===== config.mk =====
export PLATFORM = asap7
export DESIGN_NAME = ex_hazard_controller
export DESIGN_NICKNAME = d
export VERILOG_FILES = /design/src/rtl/ex_hazard_controller.sv
export SDC_FILE = /design/constraint.sdc
export NUM_CORES = 1
export LEC_CHECK = 0
export BUFFER_PORTS_ARGS = -buffer_cell BUFx3_ASAP7_75t_R
export CAP_MARGIN = 5
export CORE_ASPECT_RATIO = 1.75
export CORE_MARGIN = 1.5
export CORE_UTILIZATION = 49
export CORNER = BC
export CTS_CLUSTER_SIZE = 16
export DETAILED_ROUTE_END_ITERATION = 16
export PLACE_DENSITY = 0.83
export SLEW_MARGIN = 20
export SYNTH_ARGS = -nofsm -noshare
export SYNTH_HDL_FRONTEND = slang
export SYNTH_SLANG_ARGS = --single-unit

===== constraint.sdc =====
# times in ps, capacitances in fF
create_clock -name i_clock -period 190 [get_ports i_clock]
set_input_delay 38 -clock i_clock [delete_from_list [all_inputs] [get_ports i_clock]]
set_output_delay 38 -clock i_clock [all_outputs]
set_load 5 [all_outputs]

===== src/rtl/ex_hazard_controller.sv =====
// EX-stage hazard controller for a 5-stage MIPS pipeline: tracks EX/MEM/WB destinations,
// registers operand forwarding selects, stalls on load-use and sequences the branch flush window.
module ex_hazard_controller #(
    parameter int NB_ADDR      = 5,
    parameter int NB_FWD_SEL   = 2,
    parameter int FLUSH_CYCLES = 2
) (
    input  logic                  i_clock,
    input  logic                  i_reset,
    input  logic                  i_id_valid,
    input  logic [NB_ADDR-1:0]    i_id_rs,
    input  logic [NB_ADDR-1:0]    i_id_rt,
    input  logic                  i_id_uses_rs,
    input  logic                  i_id_uses_rt,
    input  logic [NB_ADDR-1:0]    i_id_dest,
    input  logic                  i_id_reg_write,
    input  logic                  i_id_mem_read,
    input  logic                  i_ex_branch_taken,
    output logic [NB_FWD_SEL-1:0] o_fwd_rs_sel,
    output logic [NB_FWD_SEL-1:0] o_fwd_rt_sel,
    output logic                  o_stall,
    output logic                  o_flush,
    output logic                  o_ex_valid
);

    typedef enum logic {ST_RUN, ST_FLUSH} state_t;

    localparam logic [NB_FWD_SEL-1:0] SEL_RF    = '0;
    localparam logic [NB_FWD_SEL-1:0] SEL_EXMEM = NB_FWD_SEL'(1);
    localparam logic [NB_FWD_SEL-1:0] SEL_MEMWB = NB_FWD_SEL'(2);
    localparam logic [2:0]            FLUSH_LOAD = 3'(FLUSH_CYCLES - 1);

    state_t                r_state;
    logic [2:0]            r_flush_cnt;

    logic                  r_ex_valid, r_ex_reg_write, r_ex_mem_read;
    logic [NB_ADDR-1:0]    r_ex_dest;
    logic                  r_mem_valid, r_mem_reg_write, r_mem_mem_read;
    logic [NB_ADDR-1:0]    r_mem_dest;
    logic                  r_wb_valid, r_wb_reg_write, r_wb_mem_read;
    logic [NB_ADDR-1:0]    r_wb_dest;

    logic [NB_FWD_SEL-1:0] r_fwd_rs_sel, r_fwd_rt_sel;

    logic w_rs_ex, w_rt_ex, w_rs_mem, w_rt_mem;
    logic w_load_use, w_flush, w_stall, w_accept;
    logic w_unused_wb;

    // Register 0 is hard-wired, so a write to it never produces a forwardable value.
    function automatic logic hit(input logic uses, input logic [NB_ADDR-1:0] src,
                                 input logic stg_valid, input logic stg_reg_write,
                                 input logic [NB_ADDR-1:0] stg_dest);
        return uses & stg_valid & stg_reg_write & (stg_dest != '0) & (src == stg_dest);
    endfunction

    // The younger producer (currently in EX) holds the newest value, so it wins.
    function automatic logic [NB_FWD_SEL-1:0] fwd_sel(input logic hit_ex, input logic hit_mem);
        if (hit_ex)
            return SEL_EXMEM;
        else if (hit_mem)
            return SEL_MEMWB;
        else
            return SEL_RF;
    endfunction

    always_comb begin
        w_rs_ex    = hit(i_id_uses_rs, i_id_rs, r_ex_valid, r_ex_reg_write, r_ex_dest);
        w_rt_ex    = hit(i_id_uses_rt, i_id_rt, r_ex_valid, r_ex_reg_write, r_ex_dest);
        w_rs_mem   = hit(i_id_uses_rs, i_id_rs, r_mem_valid, r_mem_reg_write, r_mem_dest);
        w_rt_mem   = hit(i_id_uses_rt, i_id_rt, r_mem_valid, r_mem_reg_write, r_mem_dest);
        w_load_use = r_ex_mem_read & (w_rs_ex | w_rt_ex) & i_id_valid;
        w_flush    = (r_state == ST_FLUSH) |
                     ((r_state == ST_RUN) & i_ex_branch_taken & r_ex_valid);
        w_stall    = (r_state == ST_RUN) & w_load_use & ~w_flush;
        w_accept   = i_id_valid & ~w_stall & ~w_flush;
    end

    // WB tracker is kept for pipeline visibility; forwarding only needs EX and MEM.
    assign w_unused_wb = ^{r_wb_valid, r_wb_reg_write, r_wb_mem_read, r_wb_dest};

    always_ff @(posedge i_clock) begin
        if (i_reset) begin
            r_ex_valid      <= 1'b0;
            r_ex_reg_write  <= 1'b0;
            r_ex_mem_read   <= 1'b0;
            r_ex_dest       <= '0;
            r_mem_valid     <= 1'b0;
            r_mem_reg_write <= 1'b0;
            r_mem_mem_read  <= 1'b0;
            r_mem_dest      <= '0;
            r_wb_valid      <= 1'b0;
            r_wb_reg_write  <= 1'b0;
            r_wb_mem_read   <= 1'b0;
            r_wb_dest       <= '0;
            r_fwd_rs_sel    <= SEL_RF;
            r_fwd_rt_sel    <= SEL_RF;
        end else begin
            r_mem_valid     <= r_ex_valid;
            r_mem_reg_write <= r_ex_reg_write;
            r_mem_mem_read  <= r_ex_mem_read;
            r_mem_dest      <= r_ex_dest;
            r_wb_valid      <= r_mem_valid;
            r_wb_reg_write  <= r_mem_reg_write;
            r_wb_mem_read   <= r_mem_mem_read;
            r_wb_dest       <= r_mem_dest;
            if (w_accept) begin
                r_ex_valid     <= 1'b1;
                r_ex_reg_write <= i_id_reg_write;
                r_ex_mem_read  <= i_id_mem_read;
                r_ex_dest      <= i_id_dest;
                r_fwd_rs_sel   <= fwd_sel(w_rs_ex, w_rs_mem);
                r_fwd_rt_sel   <= fwd_sel(w_rt_ex, w_rt_mem);
            end else begin
                r_ex_valid     <= 1'b0;
                r_ex_reg_write <= 1'b0;
                r_ex_mem_read  <= 1'b0;
                r_ex_dest      <= '0;
                r_fwd_rs_sel   <= SEL_RF;
                r_fwd_rt_sel   <= SEL_RF;
            end
        end
    end

    // The first flush cycle is raised combinationally in RUN; FLUSH covers the remainder.
    always_ff @(posedge i_clock) begin
        if (i_reset) begin
            r_state     <= ST_RUN;
            r_flush_cnt <= 3'd0;
        end else if (r_state == ST_RUN) begin
            if (w_flush && (FLUSH_CYCLES > 1)) begin
                r_state     <= ST_FLUSH;
                r_flush_cnt <= FLUSH_LOAD;
            end
        end else begin
            if (r_flush_cnt <= 3'd1) begin
                r_state     <= ST_RUN;
                r_flush_cnt <= 3'd0;
            end else begin
                r_flush_cnt <= r_flush_cnt - 3'd1;
            end
        end
    end

    assign o_fwd_rs_sel = r_fwd_rs_sel;
    assign o_fwd_rt_sel = r_fwd_rt_sel;
    assign o_stall      = w_stall;
    assign o_flush      = w_flush;
    assign o_ex_valid   = r_ex_valid;

endmodule


# Word-level counts from Yosys, hierarchy flattened
# Index checks and enable logic that the tools add are counted.
word_totals:
  inputBits: 23
  output_inout_bits: 7
  ff_bits: 23
  wordCells: 66
op_classes:
  muxes: 11
  n_bitwise: 30
  n_eq_ne: 4
  n_reduce_logical: 6
  n_lt_le_gt_ge: 1
  add_sub_neg: 1
ops:
  columns: ["op", "count"]
  rows:
  - ["bitwise AND 1 bit", 24]
  - ["equality test 5 bit", 4]
  - ["nonzero test 5 bit", 2]
  - ["2-to-1 mux 3 bit", 3]
  - ["2-to-1 mux 1 bit", 6]
  - ["OR reduction 3 bit", 2]
  - ["2-to-1 mux 2 bit", 2]
  - ["inverter 1 bit", 4]
  - ["<= comparator 3 x 1 -> 1 bit, second input constant", 1]
  - ["subtractor 3 x 1 -> 3 bit, second input constant", 1]
  - ["bitwise OR 1 bit", 2]
  - ["nonzero test 2 bit", 1]
  - ["OR reduction 2 bit", 1]

# Logic depth before layout (Yosys ltp)
# Gate-level depths: netlist of run 1.
depth:
  depth_word: 14
  depth_mapped: 6
  ltp_nobuf: 4

# Least setup slack after synthesis of run 1
# OpenSTA, ideal clock, no wires.
synth_path:
  path_type: "flip-flop to output port"
  startpoint: "register r_ex_dest[3]"
  endpoint: "output o_stall"
  arrival_time_ps: 162.9
  n_path_buf: 1
  path_slack_ps: -10.9
  path_stages_with_launch: 6
  t_required_ps: 152.0
  cell_sequence: "DFFHQNx1 -> XNOR2x2 -> OR4x1 -> OA33x2 -> BUFx6f -> NOR2x1"
synth_via:
  elab_chain_cells: 8
  word_cells_on_any_way: 12
  classes_between: "2 x eq/ne; 9 x bitwise; 1 x reduce/logical"
synth_rtl:
  columns: ["element", "line_no", "text"]
  rows:
  - ["start, declared", "37", "logic [NB_ADDR-1:0] r_ex_dest;"]
  - ["start signal, assigned", "110", "r_ex_dest <= i_id_dest;"]
  - ["nonzero test 5 bit", "53", "return uses & stg_valid & stg_reg_write & (stg_dest != '0) & (src == stg_dest);"]
  - ["bitwise AND 1 bit (2 in a row)", "53", null]
  - ["bitwise OR 1 bit *", "71", "w_load_use = r_ex_mem_read & (w_rs_ex | w_rt_ex) & i_id_valid;"]
  - ["bitwise AND 1 bit * (2 in a row)", "71", null]
  - ["bitwise AND 1 bit * (2 in a row)", "74", "w_stall = (r_state == ST_RUN) & w_load_use & ~w_flush;"]
  - ["end, declared", "21", "output logic o_stall,"]
# Mark *: on every way between the ends. The rest lies on a longest branch, timed or not.

# Worst setup path in the final report of run 1
layout_path:
  startpoint: "register r_ex_dest[4]"
  endpoint: "output o_stall"
# The elaborated chain is that of the path after synthesis.

==> metrics.md, run 1 <==
| Metric | Value |
|---|---|
| Status | `finished with violations` |
| Violated checks | `setup timing` |
| RSZ-0062 raised after global routing | `yes` |
| GPL Wtd Cong | `0.516` |
| Detailed placer's ending HPWL | `between 200 and 300 µm` |
| P_int | `265 µW` |
| Non-Filler Instances | `approximately 230` |
| Clock group share of total power | `23.5%` |
| H-tree depth | `1` |
| Psw | `around 90 µW` |
| Placed inst area | `22.6 µm²` |
| WL/cell | `roughly 1.5 µm` |
| Number of max-cap violations | `0` |
| Initial Utilization | `51.6%` |
| Detail Route Antenna Nets | `0` |
| CTS sink count | `23` |
| Overall via count from detail_route | `roughly 1200` |
| Number of DRC markers in iteration 0 | `31` |
| Crit path capture type | `primary output` |
| FP Rows | `28` |
| Crit Path Max Fanout | `4` |
| Slew @ Worst Pin | `approximately 32 ps` |
| Clk buf depth | `2` |
| Worst-Skew Late Latency | `approximately 36 ps` |
| TritonCTS clock tree | `built` |
| Worst Path Class, Setup | `reg2out` |
| Most frequent cells in the layout | `BUFx3, DFFHQNx1, INVx1, OA21x2, NOR2x1` |
| Die ar. | `approximately 82 µm²` |
| Net Sw Frac | `approximately 25%` |
| Nets | `about 200` |
| Pin count of the biggest net entering global routing | `13` |
| Hold Buf Count CTS | `0` |
| Sequential share of power | `54.2%` |
| Worst setup margin | `-45.0 ps` |
| Synth warnings | `1` |
| Reg clk slew, reported paths | `about 28 ps` |
| Total GRT Usage | `5.07%` |
| PD cells | `around 15000 mW/mm²` |
| Synth unique cells | `26` |
| Die Y | `10.9 µm` |
| Crit start category | `register` |
| Tcrit/Tclk final | `124%` |
| Final number of max-transition violations | `0` |
| Vias per cell | `~5.3` |
| Max VDD drop | `roughly 4.8 mV` |
| CP required | `approximately 150 ps` |
| Core ar. | `~34 µm²` |
| Final setup vio count | `1` |
| Worst Skew | `roughly 2.5 ps` |
| Final wirelength | `339 µm` |
| CTS Buf Count | `3` |
| Crit path time final | `between 200 and 250 ps` |
| Placed Cells | `221` |
| Root Buffer | `BUFx2` |
| I/O pin count | `30` |
| Slowest CP cell | `DFFHQNx2` |
| Most common library cell in the layout ignoring fill and taps | `BUFx3` |
| Worst path cell trace | `XNOR2x2, OR4x1, OA33x2, NOR2x2, BUFx6f` |
| Fin. Hold Viols | `0` |
| DR pass1 iterations | `4` |
| Avg Cell Area, Syn | `0.139 µm²` |
| Mapped Nets | `~150` |
| Remaining DRCs | `0` |
| Total gr overflow | `0` |
| Seq/Total Area, Yosys | `roughly two fifths` |
| Layout filler cell count | `between 150 and 200` |
| Die X-Extent | `between 7 and 8 µm` |
| Layout area overhead | `33.0%` |
| Max Clock Freq | `~4.3 GHz` |
| Number of port buffers | `29` |
| Slowest stage delay, CP | `~52 ps` |
| Finished Cell Area | `roughly 23 µm²` |
| Number of global-route vias before repair | `1254` |
| Syn Inst Count | `126` |
| First-pass GRT wire length | `~540 µm` |
| Netlist Area Pre-Place | `between 15 and 20 µm²` |
| Share of cells above drive strength 1 | `between 50% and 60%` |
| Setup TNS | `-45.0 ps` |
| Critical Path AT | `197 ps` |
| Post-synthesis sequential element count | `23` |
| P_leak | `~16 nW` |
| Antenna fix cells | `0` |
| Combinational share of power | `between 20% and 30%` |
| Rel. slew slack | `roughly nine tenths` |
| Worst min-delay path class | `in2reg` |
synth_stat cells, drive strengths merged:
cell    instances  area share, %
DFFHQN         23             38
OR4             5            3.0
AOI211          2            2.0
AND5            2            1.3
OR3             3            1.5
AO211           1            1.3
AND3            5            2.5
OA211           1           0.67
OR5             1           0.67
AO21            2            1.0
XNOR2          10            9.5
XOR2           10            9.2
AND2            9            4.5
AND4            4            2.3
INV            14            3.6
NAND2           2            1.0
OA33            1           0.83
OR2             3            1.5
OA21           12            7.0
NOR2           12            6.0
BUF             4            2.3
worst paths after layout:
check / startpoint / to / slack [ps] / cells past startpoint
worst max-delay path: r_ex_dest[4] / o_stall / -45 / 5
worst min-delay path: i_reset / r_mem_dest[4] / 13 / 2
worst max register to register: r_ex_dest[4] / r_ex_mem_read / 15 / 5
worst min register to register: r_ex_reg_write / r_mem_reg_write / 37 / 1
what timing repair did:
item | 4_1_cts | 5_1_grt
setup buffers | 2 | 2
gates cloned | 0 | 0
setup endpoints to repair | 1 | 1
pin swaps | 2 | 0
resized for setup | 2 | 1
per-stage QoR:
stage | power (mW) | util [%] | hold slack, ps | worst slack, ps
floorplan | 0.247 | - | 35.4 | -4.52
global placement | 0.275 | 66.6 | 36.1 | -7.23
detailed placement | 0.276 | 66.6 | 36.4 | -8.21
CTS | 0.354 | 68.1 | 13.0 | -47.1
global route | 0.362 | 68.7 | 11.8 | -49.6
finish | 0.355 | 68.7 | 13.4 | -45.0
final cells by class:
cell class / instances / area (µm²) / share of cell area, %
multi-input cells: 85 / 9.83 / 42.2
flip-flops and latches: 23 / 6.72 / 28.9
repair buffers: 47 / 4.17 / 17.9
well taps: 56 / 1.63 / 7.02
inverters: 14 / 0.627 / 2.69
clock buffers: 4 / 0.292 / 1.25
power by group through the flow:
stage | logic (mW) | clock network (mW) | registers [mW]
3_5_place_dp | 0.0764 | 0 | 0.200
6_report | 0.0791 | 0.0835 | 0.192
2_1_floorplan | 0.0479 | 0 | 0.199
5_1_grt | 0.0814 | 0.0883 | 0.193
3_3_place_gp | 0.0750 | 0 | 0.199
4_1_cts | 0.0778 | 0.0838 | 0.192
state kept, by name (all words and copies together) (netlist names):
signal           count
o_fwd_rt_sel         2
r_mem_valid          1
r_ex_dest            5
r_ex_reg_write       1
o_ex_valid           1
r_mem_reg_write      1
r_ex_mem_read        1
r_flush_cnt          3
r_state              1
r_mem_dest           5
o_fwd_rs_sel         2
critical path: cells and delay by family, from the launching register on:
kind	cells	cell delay, ps
AO/OA/AOI/OAI	1	33
XOR/XNOR	1	29
buffers and inverters	1	14
flip-flops	1	52
AND/OR/NAND/NOR	2	32
per-layer routing:
metal  share of wire [%]  track usage (%)  up-vias  wire, µm
M1                     -                -      506         -
M6                     0                0        0         0
M4                   8.6             2.09       14        29
M2                    33             9.01      636       111
M3                    54             11.2       63       183
M5                   4.1             2.15        0        14
M7                     0                0        -         0
logic make-up after synthesis:
logic type | Yosys count | synth area share (%)
compound gates | 19 | 12.8
simple gates | 46 | 24.3
flops | 23 | 38.3
xor+xnor | 20 | 18.7
buf+inv | 18 | 5.83
Note: power is estimated with default switching activity, not from simulation.
==> run 2: changes to the inputs <==
--- a/config.mk
+++ b/config.mk
@@ -14,6 +14,7 @@
 export CTS_CLUSTER_SIZE = 16
 export DETAILED_ROUTE_END_ITERATION = 16
 export PLACE_DENSITY = 0.83
+export SETUP_SLACK_MARGIN = 30.0
 export SLEW_MARGIN = 20
 export SYNTH_ARGS = -nofsm -noshare
 export SYNTH_HDL_FRONTEND = slang
==> metrics.md, run 2 (synthesized netlist as in run 1, its figures left out) <==
| Metric | Value |
|---|---|
| Status | `finished with violations` |
| Violated checks | `setup timing` |
| Number of global-route vias before repair | `between 1000 and 1500` |
| Pin count of the biggest net entering global routing | `13` |
| Max Clock Freq | `4.24 GHz` |
| FP Rows | `28` |
| Min Hold Slack | `around 14 ps` |
| Worst min-delay path class | `in2reg` |
| Die X-Extent | `7.52 µm` |
| Number of port buffers | `29` |
| RSZ-0062 raised after global routing | `yes` |
| Psw | `90.1 µW` |
| Layout filler cell count | `174` |
| DR pass1 iterations | `2` |
| First-pass GRT wire length | `around 540 µm` |
| Slowest CP cell | `DFFHQNx1` |
| Sequential share of power | `54.0%` |
| WL/cell | `1.46 µm` |
| Crit start category | `register` |
| Antenna fix cells | `0` |
| Crit path time final | `between 200 and 250 ps` |
| Setup slack, reg-to-reg | `~5.7 ps` |
| P_int | `about 270 µW` |
| Die Y | `between 10 and 15 µm` |
| Number of DRC markers in iteration 0 | `18` |
| Layout area overhead | `35.6%` |
| Fin. Hold Viols | `0` |
| Crit path capture type | `primary output` |
| Die ar. | `between 80 and 90 µm²` |
| Worst setup margin | `-45.6 ps` |
| Root Buffer | `BUFx2` |
| Remaining DRCs | `0` |
| Most common library cell in the layout ignoring fill and taps | `BUFx3` |
| Detailed placer's ending HPWL | `around 290 µm` |
| Placed Cells | `approximately 220` |
| Reg clk slew, reported paths | `between 20 and 30 ps` |
| Clock group share of total power | `a little under a quarter` |
| TritonCTS clock tree | `built` |
| PD cells | `approximately 15000 mW/mm²` |
| Number of max-cap violations | `0` |
| Clk buf depth | `2` |
| Non-Filler Instances | `~230` |
| Core ar. | `about 34 µm²` |
| P_leak | `~16 nW` |
| CTS sink count | `23` |
| GPL Wtd Cong | `0.515` |
| Setup TNS | `-45.6 ps` |
| Worst Skew | `2.52 ps` |
| Multi-input gate area in the final layout | `about 9.9 µm²` |
| Slowest stage delay, CP | `about 49 ps` |
| Worst path cell trace | `XNOR2x2, OR4x1, OA33x2, NOR2x2, BUFx6f` |
| Total GRT Usage | `5.13%` |
| Worst-Skew Late Latency | `around 35 ps` |
| Tcrit/Tclk final | `124%` |
| Final setup vio count | `1` |
| Rel. slew slack | `90.6%` |
| H-tree depth | `1` |
| Worst path top cell family by delay | `flip-flops` |
| Initial Utilization | `between 50 and 60%` |
| Final wirelength | `~340 µm` |
| I/O pin count | `30` |
| Net Sw Frac | `around 25%` |
| Overall via count from detail_route | `between 1000 and 1500` |
| Share of cells above drive strength 1 | `around three fifths` |
| Sequential cell area | `slightly below 7 µm²` |
| Slew @ Worst Pin | `roughly 30 ps` |
| Nets | `about 200` |
| CTS Buf Count | `3` |
| Largest registers | `r_ex_dest x5, r_mem_dest x5, r_flush_cnt x3` |
| Vias per cell | `~5.3` |
| Critical Path AT | `approximately 200 ps` |
| Combinational share of power | `a little under a quarter` |
| Final number of max-transition violations | `0` |
| Detail Route Antenna Nets | `0` |
| Max VDD drop | `~5.7 mV` |
| Most frequent cells in the layout | `BUFx3, DFFHQNx1, INVx1, OA21x2, NOR2x1` |
| Worst Path Class, Setup | `reg2out` |
| Crit Path Max Fanout | `3` |
| CP required | `~150 ps` |
| WP buf/inv | `1` |
| Total gr overflow | `0` |
-- run 2: layout make-up --
class | instances | share of cell area, %
clock buffers | 4 | 1.23
inverters | 14 | 2.77
multi-input cells | 85 | 41.7
flip-flops and latches | 23 | 28.4
well taps | 56 | 6.88
repair buffers | 49 | 19.1
-- run 2: power by group through the flow --
stage | Combinational [mW] | Sequential (mW) | Clock, mW
4_1_cts | 0.0803 | 0.192 | 0.0826
2_1_floorplan | 0.0479 | 0.199 | 0
3_5_place_dp | 0.0756 | 0.200 | 0
5_1_grt | 0.0838 | 0.193 | 0.0880
3_3_place_gp | 0.0742 | 0.199 | 0
6_report | 0.0812 | 0.192 | 0.0829
-- run 2: layer usage --
metal  track usage [%]  vias up  wire length (µm)
M6                   0        0                 0
M1                   -      511                 -
M7                   0        -                 0
M5                2.49        0                18
M4                1.54       13                23
M2                9.36      657               118
M3                11.3       54               178
-- run 2: stage by stage --
stage | power [mW] | area (µm²) | utilization [%] | worst slack, ps
finish | 0.357 | 23.7 | 70.0 | -45.6
global route | 0.365 | 23.7 | 70.0 | -50.3
CTS | 0.355 | 23.6 | 69.6 | -45.9
detailed placement | 0.275 | 22.4 | 66.0 | -8.39
global placement | 0.274 | 22.4 | 66.0 | -7.38
floorplan | 0.247 | 17.6 | - | -3.91
-- run 2: worst paths after layout --
path / startpoint / end / cells past startpoint
worst min-delay path: i_reset / r_mem_dest[0] / 2
worst max register to register: r_ex_dest[2] / r_ex_mem_read / 6
worst min register to register: r_ex_reg_write / r_mem_reg_write / 1
worst max-delay path: r_ex_dest[2] / o_stall / 5
-- run 2: timing repair --
action	in CTS	in global routing
endpoints found under the setup margin	13	14
hold buffers	0	0
resized for setup	11	2
pin swaps	5	2
setup buffers	7	1
==> run 3: changes to the inputs <==
--- a/config.mk
+++ b/config.mk
@@ -14,6 +14,7 @@
 export CTS_CLUSTER_SIZE = 16
 export DETAILED_ROUTE_END_ITERATION = 16
 export PLACE_DENSITY = 0.83
+export REMOVE_ABC_BUFFERS = 1
 export SETUP_SLACK_MARGIN = 30.0
 export SLEW_MARGIN = 20
 export SYNTH_ARGS = -nofsm -noshare
==> metrics.md, run 3 (synthesized netlist as in run 1, its figures left out) <==
| Metric | Value |
|---|---|
| I/O pin count | `30` |
| Non-Filler Instances | `233` |
| Status | `finished with violations` |
| Antenna fix cells | `0` |
| Number of global-route vias before repair | `about 1200` |
| Slowest CP cell | `DFFHQNx2` |
| Die X-Extent | `approximately 7.5 µm` |
| RSZ-0062 raised after global routing | `yes` |
| Number of DRC markers in iteration 0 | `7` |
| Placed Cells | `220` |
| WP buf/inv | `1` |
| Pin count of the biggest net entering global routing | `14` |
| CTS sink count | `23` |
| First-pass GRT wire length | `522 µm` |
| Largest registers | `r_ex_dest x5, r_mem_dest x5, r_flush_cnt x3` |
| Rel. slew slack | `about nine tenths` |
| Clk buf depth | `2` |
| PD cells | `approximately 16000 mW/mm²` |
| Reg2Reg Launch Point | `r_ex_dest[3]` |
| Total gr overflow | `0` |
| Vias per cell | `5.15` |
| Root Buffer | `BUFx2` |
| M4 Track Usage GR | `2.29%` |
| Total GRT Usage | `4.78%` |
| Worst path cell trace | `XNOR2x2, OR4x1, OA33x2, NOR2x1, BUFx3` |
| Fin. Hold Viols | `0` |
| Detailed placer's ending HPWL | `between 200 and 300 µm` |
| Worst Path Class, Setup | `reg2out` |
| Slowest stage delay, CP | `about 52 ps` |
| Crit Path Max Fanout | `4` |
| WL/cell | `between 1 and 1.5 µm` |
| GPL Wtd Cong | `roughly 0.53` |
| Crit path from | `r_ex_dest[3]` |
| P_leak | `about 17 nW` |
| Overall via count from detail_route | `between 1000 and 1500` |
| M3 Usage GRT | `roughly 9.9%` |
| Reg clk slew, reported paths | `just under 30 ps` |
| Worst min-delay path class | `in2reg` |
| Number of max-cap violations | `0` |
| Most common library cell in the layout ignoring fill and taps | `BUFx3` |
| CP required | `approximately 150 ps` |
| Finished Cell Area | `approximately 24 µm²` |
| Critical Path AT | `~200 ps` |
| RR Endpoint | `r_ex_mem_read` |
| GRT busiest layer | `M3` |
| Final total power | `388 µW` |
| Worst Skew | `~2.8 ps` |
| Worst setup endpoint | `o_stall` |
| Crit start category | `register` |
| Final setup vio count | `1` |
| Core ar. | `33.9 µm²` |
| Slew @ Worst Pin | `around 30 ps` |
| TritonCTS clock tree | `built` |
| DR pass1 iterations | `2` |
| Max VDD drop | `~6.3 mV` |
| Max Clock Freq | `between 4 and 5 GHz` |
| FP Rows | `28` |
| Detail Route Antenna Nets | `0` |
| Crit path capture type | `primary output` |
| Violated checks | `setup timing` |
| Worst setup margin | `-44.4 ps` |
| Die Y | `roughly 11 µm` |
| Worst path top cell family by delay | `flip-flops` |
| Nets | `between 200 and 250` |
| Critical path depth | `5` |
| Final wirelength | `roughly 320 µm` |
| Number of port buffers | `29` |
| Crit path time final | `~230 ps` |
| H-tree depth | `1` |
| Place WS | `-16.9 ps` |
| CTS Buf Count | `3` |
| M2 GRT Util | `a little under a tenth` |
| Reg2reg path depth | `6` |
| Tcrit/Tclk final | `123%` |
| Die ar. | `a little over 80 µm²` |
| Remaining DRCs | `0` |
| Share of cells above drive strength 1 | `58.2%` |
| Most frequent cells in the layout | `BUFx3, DFFHQNx1, INVx1, NOR2x1, OA21x2` |
| Final number of max-transition violations | `0` |
| Placed inst area | `22.4 µm²` |
| Setup slack, reg-to-reg | `10 ps` |
| Initial Utilization | `between 50% and 60%` |
| Worst-Skew Late Latency | `around 36 ps` |
| Layout area overhead | `36.5%` |
run 3: changes by cell type in the layout (fill, tap and decap cells not counted):
cell / change
NOR2x1: +1
BUFx12: +1
NOR2x2: -1
BUFx3: +4
BUFx6f: -2
BUFx2: -1
run 3: metrics by stage:
stage          hold WS [ps]  util, %  TNS (ps)
4_1_cts                13.7     69.3     -46.2
3_5_place_dp           37.1     66.1     -16.9
5_1_grt                13.0     70.5     -49.6
3_3_place_gp           36.3     66.1     -15.2
2_1_floorplan          33.2        -     -8.01
6_report               14.3     70.5     -44.4
run 3: worst min-delay path by stage:
stage / from / end / slack, ps / cells after the start
floorplan: i_reset / r_mem_dest[0] / 33 / 1
global placement: r_ex_reg_write / r_mem_reg_write / 36 / 1
detailed placement: r_ex_reg_write / r_mem_reg_write / 37 / 1
CTS: i_reset / r_mem_dest[1] / 14 / 2
global route: i_reset / r_mem_valid / 13 / 2
finish: i_reset / r_mem_valid / 14 / 2
run 3: what timing repair did:
item / in CTS / in global routing
pin swaps: 2 / 3
endpoints found under the setup margin: 12 / 14
setup buffers: 5 / 4
cloned: 0 / 0
hold buffers: 0 / 0
resized for setup: 7 / 2
run 3: worst register-to-register path, stage delays in order (launching register included):
cell	delay, ps
DFFHQNx2	52
XNOR2x2	28
OR4x1	26
OA33x2	29
BUFx3	16
BUFx6f	14
OA21x2	18
run 3: metal layers:
| layer | up-vias | wire (µm) |
|---|---|---|
| M1 | 515 | - |
| M2 | 622 | 118 |
| M3 | 50 | 158 |
| M4 | 12 | 27 |
| M5 | 0 | 14 |
| M6 | 0 | 0 |
| M7 | - | 0 |
run 3: cell type report:
cell class,instances,area (µm²)
fillers,162,10.0
multi-input cells,85,9.83
flip-flops and latches,23,6.74
repair buffers,51,4.58
well taps,56,1.63
inverters,14,0.656
clock buffers,4,0.452
run 3: where the power goes:
| part | internal, mW | total (mW) | switching, mW |
|---|---|---|---|
| logic | 0.0515 | 0.0814 | 0.0299 |
| registers | 0.187 | 0.192 | 0.00492 |
| clock network | 0.0573 | 0.114 | 0.0572 |
| total | 0.296 | 0.388 | 0.0921 |
